### src/rtl/noc_vc_output_switch_pkg.sv
// Shared constants and types for the virtual-channel output switch.
// Flit layout is {tail, header, data}; field offsets are quoted for the default data width.
package noc_vc_output_switch_pkg;

    localparam int Noc_VC_Channel    = 2;
    localparam int Noc_VC_Fifo_Depth = 8;
    localparam int NOC_DATA_WIDTH    = 128;
    localparam int HDR_BIT           = NOC_DATA_WIDTH;
    localparam int TAIL_BIT          = NOC_DATA_WIDTH + 1;

    localparam int NOC_VC_ID_W = 4;
    localparam int NOC_OWNER_W = 8;

    typedef logic [NOC_VC_ID_W-1:0] noc_vc_id_t;

    typedef struct packed {
        logic                   locked;
        logic [NOC_OWNER_W-1:0] owner;
    } vc_lock_t;

endpackage

### src/rtl/noc_vc_output_switch_arbiter.sv
// Round-robin arbiter: the lowest requester at or above ptr wins, otherwise the lowest overall.
// Used for per-VC input arbitration and for the output VC scheduler.
module noc_rr_arbiter #(
    parameter int N  = 4,
    parameter int PW = (N > 1) ? $clog2(N) : 1
) (
    input  logic [N-1:0]  req,
    input  logic [PW-1:0] ptr,
    output logic [N-1:0]  gnt,
    output logic [PW-1:0] gnt_idx
);

    always_comb begin
        gnt_idx = '0;
        // Later assignments override earlier ones, so the second pass has priority.
        for (int j = N - 1; j >= 0; j--) begin
            if (req[j]) gnt_idx = PW'(j);
        end
        for (int j = N - 1; j >= 0; j--) begin
            if (req[j] && j >= int'(ptr)) gnt_idx = PW'(j);
        end
        gnt = (|req) ? (N'(1) << gnt_idx) : '0;
    end

endmodule

### src/rtl/noc_vc_output_switch.sv
// NoC router output stage: NUM_INPUTS inputs merged onto one link with CHANNELS virtual channels,
// each VC with its own wormhole lock, round-robin input arbiter and FIFO; an RR scheduler drains the VCs.
module noc_vc_output_switch
    import noc_vc_output_switch_pkg::*;
#(
    parameter int NUM_INPUTS = 5,
    parameter int CHANNELS   = Noc_VC_Channel,
    parameter int DATA_WIDTH = 128,
    parameter int FLIT_WIDTH = DATA_WIDTH + 2,
    parameter int FIFO_DEPTH = Noc_VC_Fifo_Depth,
    parameter int THRESHOLD  = FIFO_DEPTH - 2,
    parameter int VC_W       = (CHANNELS > 1) ? $clog2(CHANNELS) : 1
) (
    input  logic                             noc_clk,
    input  logic                             noc_rst_n,
    input  logic                             i_clear,
    input  logic [NUM_INPUTS-1:0]            i_valid,
    input  logic [NUM_INPUTS*VC_W-1:0]       i_vc,
    input  logic [NUM_INPUTS*FLIT_WIDTH-1:0] i_flit,
    output logic [NUM_INPUTS-1:0]            o_ready,
    output logic                             o_valid,
    output logic [VC_W-1:0]                  o_vc,
    output logic [FLIT_WIDTH-1:0]            o_flit,
    input  logic [CHANNELS-1:0]              i_vc_ready,
    output logic [CHANNELS-1:0]              o_vc_almost_full,
    output logic                             o_free
);

    localparam int IN_W     = (NUM_INPUTS > 1) ? $clog2(NUM_INPUTS) : 1;
    localparam int CNT_W    = $clog2(FIFO_DEPTH + 1);
    localparam int PTR_W    = $clog2(FIFO_DEPTH);
    localparam int HDR_POS  = HDR_BIT - NOC_DATA_WIDTH + DATA_WIDTH;
    localparam int TAIL_POS = TAIL_BIT - NOC_DATA_WIDTH + DATA_WIDTH;

    logic srst;
    assign srst = !noc_rst_n || i_clear;

    logic [FLIT_WIDTH-1:0] in_flit [NUM_INPUTS];
    noc_vc_id_t            in_vc   [NUM_INPUTS];

    logic [NUM_INPUTS-1:0] ready_by_vc [CHANNELS];
    logic [FLIT_WIDTH-1:0] head_flit   [CHANNELS];
    logic [CHANNELS-1:0]   out_req;
    logic [CHANNELS-1:0]   out_gnt;
    logic [VC_W-1:0]       out_idx;
    logic [VC_W-1:0]       vptr_reg;

    genvar gi;
    generate
        for (gi = 0; gi < NUM_INPUTS; gi++) begin : g_in
            assign in_flit[gi] = i_flit[gi*FLIT_WIDTH +: FLIT_WIDTH];
            assign in_vc[gi]   = noc_vc_id_t'(i_vc[gi*VC_W +: VC_W]);
        end

        for (gi = 0; gi < CHANNELS; gi++) begin : g_vc
            vc_lock_t              lock_reg;
            logic [IN_W-1:0]       in_ptr_reg;
            logic [CNT_W-1:0]      count_reg;
            logic [PTR_W-1:0]      wr_ptr_reg;
            logic [PTR_W-1:0]      rd_ptr_reg;
            logic [FLIT_WIDTH-1:0] mem [FIFO_DEPTH];

            logic [NUM_INPUTS-1:0] in_req;
            logic [NUM_INPUTS-1:0] in_gnt;
            logic [IN_W-1:0]       gnt_idx;
            logic                  wr_en;
            logic                  rd_en;
            logic [FLIT_WIDTH-1:0] wr_flit;

            // A locked VC only listens to its owner; a free VC only to headers.
            always_comb begin
                in_req = '0;
                for (int i = 0; i < NUM_INPUTS; i++) begin
                    if (i_valid[i] && in_vc[i] == noc_vc_id_t'(gi)) begin
                        if (lock_reg.locked) in_req[i] = (lock_reg.owner == NOC_OWNER_W'(i));
                        else                 in_req[i] = in_flit[i][HDR_POS];
                    end
                end
            end

            noc_rr_arbiter #(.N(NUM_INPUTS), .PW(IN_W)) u_in_arb (
                .req     (in_req),
                .ptr     (in_ptr_reg),
                .gnt     (in_gnt),
                .gnt_idx (gnt_idx)
            );

            assign wr_en   = (|in_gnt) && (count_reg < CNT_W'(FIFO_DEPTH));
            assign rd_en   = out_gnt[gi];
            assign wr_flit = in_flit[gnt_idx];

            assign ready_by_vc[gi]      = wr_en ? in_gnt : '0;
            assign head_flit[gi]        = mem[rd_ptr_reg];
            assign out_req[gi]          = (count_reg != '0) && i_vc_ready[gi];
            assign o_vc_almost_full[gi] = (count_reg >= CNT_W'(THRESHOLD));

            always_ff @(posedge noc_clk) begin
                if (srst) begin
                    lock_reg   <= '0;
                    in_ptr_reg <= '0;
                    count_reg  <= '0;
                    wr_ptr_reg <= '0;
                    rd_ptr_reg <= '0;
                end else begin
                    if (wr_en) begin
                        wr_ptr_reg <= wr_ptr_reg + 1'b1;
                        in_ptr_reg <= (gnt_idx == IN_W'(NUM_INPUTS - 1)) ? '0 : gnt_idx + 1'b1;
                        // A single-flit packet (header+tail) never takes the lock.
                        if (!lock_reg.locked && wr_flit[HDR_POS] && !wr_flit[TAIL_POS]) begin
                            lock_reg.locked <= 1'b1;
                            lock_reg.owner  <= NOC_OWNER_W'(gnt_idx);
                        end else if (lock_reg.locked && wr_flit[TAIL_POS]) begin
                            lock_reg.locked <= 1'b0;
                        end
                    end
                    if (rd_en) rd_ptr_reg <= rd_ptr_reg + 1'b1;
                    if (wr_en && !rd_en)      count_reg <= count_reg + 1'b1;
                    else if (!wr_en && rd_en) count_reg <= count_reg - 1'b1;
                end
            end

            always_ff @(posedge noc_clk) begin
                if (wr_en) mem[wr_ptr_reg] <= wr_flit;
            end
        end
    endgenerate

    always_comb begin
        o_ready = '0;
        for (int v = 0; v < CHANNELS; v++) o_ready = o_ready | ready_by_vc[v];
    end

    assign o_free = |(i_valid & o_ready);

    noc_rr_arbiter #(.N(CHANNELS), .PW(VC_W)) u_vc_sched (
        .req     (out_req),
        .ptr     (vptr_reg),
        .gnt     (out_gnt),
        .gnt_idx (out_idx)
    );

    assign o_valid = |out_req;
    assign o_vc    = out_idx;
    assign o_flit  = head_flit[out_idx];

    always_ff @(posedge noc_clk) begin
        if (srst)         vptr_reg <= '0;
        else if (o_valid) vptr_reg <= (out_idx == VC_W'(CHANNELS - 1)) ? '0 : out_idx + 1'b1;
    end

endmodule

### config.mk
export PLATFORM = ihp-sg13g2
export DESIGN_NAME = noc_vc_output_switch
export DESIGN_NICKNAME = d
export VERILOG_FILES = /design/src/rtl/noc_vc_output_switch_pkg.sv /design/src/rtl/noc_vc_output_switch_arbiter.sv /design/src/rtl/noc_vc_output_switch.sv
export SDC_FILE = /design/constraint.sdc
export NUM_CORES = 2
export LEC_CHECK = 0
export CAP_MARGIN = 20
export CORE_UTILIZATION = 60
export DETAILED_ROUTE_END_ITERATION = 8
export DONT_BUFFER_PORTS = 1
export HOLD_SLACK_MARGIN = 0.02
export PLACE_DENSITY = 0.79
export RECOVER_POWER = 25
export SLEW_MARGIN = 20
export SYNTH_ARGS = -nofsm -noshare
export SYNTH_HDL_FRONTEND = slang
export SYNTH_SLANG_ARGS = --single-unit
### constraint.sdc
create_clock -name noc_clk -period 5.2 [get_ports noc_clk]
set_input_delay 0.78 -clock noc_clk [delete_from_list [all_inputs] [get_ports noc_clk]]
set_output_delay 0.78 -clock noc_clk [all_outputs]
set_load 0.03 [all_outputs]
==> flow_summary.yaml <==
run_status:
  status: "finished, violations left"
  failed_checks: "fanout limit"
global_route:
  grt_pass1_vias: 84900
  grt_pass1_wl_um: 684000
  antenna_found_initial: 7
  grt_max_degree: 17
  overflow: 0
  globalRouteTotalUtil_pct: 15.4
place:
  portBuffers: 0
  dpl.cell_count: 12900
  dpl.hpwl_um: 378000
  dp_slack_ns: 0.855
  gp_congestion: 0.720
  placed_area_um2: 211000
sta:
  period_share_pct: 78.7
  rsz0062_at_grt: "no"
  fin_setup_tns_ns: 0
  fin_ws_ns: 1.11
  relSlewSlack_pct: 55.6
  worst_slew_pin_slew_ns: 1.11
  finalMaxSlewViolations: 0
  hold_viol: 0
  hold_slack_ns: 0.280
  finalSetupViolations: 0
  period_needed_ns: 4.09
  max_clock_freq_ghz: 0.244
  drv_fanout: 2
  final.setup_skew_ns: 0.0229
power_and_ir_drop:
  p_total_mw: 49.3
  p_leak_nw: 8570
  cellPowerDensity_nw_per_um2: 216
  ir_drop_uv: 7720
critical_path:
  crit_path_max_incr_delay_ns: 0.80
  worstPathArrival_ns: 4.39
  worst_path_most_repeated_cell: "buf_1"
  timing.critical_path.to_type: "flop"
  critPathSlowestCell: "nor4_2"
  critPathKind: "flop to flop"
  startpoint_type: "flop"
  crit_path_max_fanout: 8
  cp_cell_sequence: "buf_1 -> nand2b_1 -> o21ai_1 -> a22oi_1 -> a21oi_1 -> nor4_2 -> buf_1 -> buf_1 -> buf_1 -> buf_1 -> mux2_1 -> mux2_1 -> a21oi_1 -> a21oi_1"
  cp.required_ns: 5.50
  cp_num_buf_inv: 5
  cp_top_family: "buffers and inverters"
yosys:
  yosysWarnings: 1
  ys_types: 40
  syn_inst: 10700
  ys_seq_elements: 2121
  ys.flop_type: "dfrbpq_1"
  ys_seq_area_share_pct: 50.8
  avgSynthCellArea_um2: 19.2
  synth_area_um2: 205000
cells_and_area:
  drive_gt1_share_pct: 3.64
  fin_cells: 13200
  fillers: 15100
  largest_register_ffs: 2080
  stdcell_area_um2: 228000
  design.final.nets: 13900
  synthToLayoutAreaGrowth_pct: 11.4
  final_cell_mix: "dfrbpq_1, tiehi, nand2_1"
  utilization_pct: 67.1
clock_tree:
  cts_setup_buffers: 0
  ctsHtreeMaxLevel: 6
  clock-root-buffer: "buf_16"
  cts.clk_slew.worst_paths_ns: 0.02
  cts.sinks: 2121
  cts_buffers: 347
  cts.repair.resized: 0
  clk_latency_ns: 0.46
  cts_max_path_buffers: 4
  cts_tree: "done"
  postCtsHoldBufs: 0
routing:
  dr.pass1.iters: 6
  wl_um: 476000
  detail-route-antenna-nets: 0
  drt_iter0_drc: 6627
  avgRoutedWirePerCell_um: 36.0
  vias: 87800
  post-route-drc-count: 0
  viasPerCell: 6.63
floorplan:
  io_pins: 805
  die_width_um: 619
  dieArea_um2: 383000
  num_rows: 154
  die_h_um: 619
  tap_cells: 0
  core_area_um2: 340000
  start_util_pct: 60.2
worst_hold_path:
  hp-class: "flop to flop"
job:
  maxCapViolCount: 0
worst paths after layout:
path,startpoint,endpoint,slack [ns],cells after the start
worst min-delay path,g_vc[1].mem[5][74]$_DFFE_PP_,g_vc[1].mem[5][74]$_DFFE_PP_,0.28,2
worst max register to register,g_vc[1].lock_reg[8]$_SDFFE_PP0P_,g_vc[1].mem[4][18]$_DFFE_PP_,1.11,14
worst max-delay path,g_vc[1].lock_reg[8]$_SDFFE_PP0P_,g_vc[1].mem[4][18]$_DFFE_PP_,1.11,14
worst min register to register,g_vc[1].mem[5][74]$_DFFE_PP_,g_vc[1].mem[5][74]$_DFFE_PP_,0.28,2
kinds of logic after synthesis:
| group | share of synthesized area (%) |
|---|---|
| and+or+nand+nor | 11.9 |
| AOI/OAI and AO/OA | 13.4 |
| DFF | 50.8 |
| buffers and inverters | 9.45 |
| muxes | 14.3 |
| xor gates and xnor gates | 0.128 |
| other | 0.00355 |
routing by layer:
| layer | routed length [um] | part of all wire [%] | up-vias | track usage, % |
|---|---|---|---|---|
| Metal1 | - | - | 42100 | - |
| Metal5 | 840 | 0.18 | - | 0.0495 |
| Metal2 | 230000 | 48 | 41600 | 36.8 |
| Metal3 | 204000 | 43 | 4020 | 23.6 |
| Metal4 | 41600 | 8.7 | 119 | 2.39 |
Yosys cell counts (4+ instances only):
master,number,share of area [%]
buf_8,306,3.5
a21o_1,11,0.068
a221oi_1,8,0.057
dfrbpq_1,2121,51
a21oi_2,72,0.51
xor2_1,7,0.050
buf_1,240,0.85
nand4_1,4,0.021
nand2_2,4,0.021
mux4_1,520,9.7
buf_16,28,0.62
a21oi_1,1387,6.1
and2_1,19,0.084
nand3b_1,4,0.025
nor3_1,6,0.027
and3_1,4,0.025
nor2_1,1077,3.8
or2_1,13,0.058
mux2_1,520,4.6
buf_4,444,3.1
nand3_1,149,0.66
nand2_1,1465,5.2
xnor2_1,11,0.078
nor2b_1,9,0.040
a22oi_1,137,0.73
nor3_2,4,0.032
buf_2,207,0.92
nand2b_1,410,1.8
inv_1,143,0.38
o21ai_1,1333,5.9
area by class of cell:
cell class | instances | area (um^2) | area share [%]
sequential | 2121 | 104000 | 45.6
multi-input combinational | 7189 | 81200 | 35.6
clock buffer | 378 | 17100 | 7.52
tie | 2121 | 15400 | 6.75
timing repair buffer | 1290 | 9550 | 4.19
inverter | 143 | 778 | 0.341
clock inverter | 1 | 5.44 | 0.00239
antenna | 1 | 5.44 | 0.00239
worst reg2reg max path: stages, from the launching register on:
cell	delay (ns)
dfrbpq_1	0.22
buf_1	0.14
nand2b_1	0.09
o21ai_1	0.14
a22oi_1	0.20
a21oi_1	0.13
nor4_2	0.80
buf_1	0.48
buf_1	0.31
buf_1	0.26
buf_1	0.21
mux2_1	0.21
mux2_1	0.14
a21oi_1	0.44
a21oi_1	0.17
power breakdown:
part	total [mW]	internal [mW]	switching, mW
clock	15.8	10.6	5.19
sequential	26.7	25.7	0.995
combinational	6.80	2.51	4.29
total	49.3	38.8	10.5
Note: power is estimated with default switching activity, not from simulation.
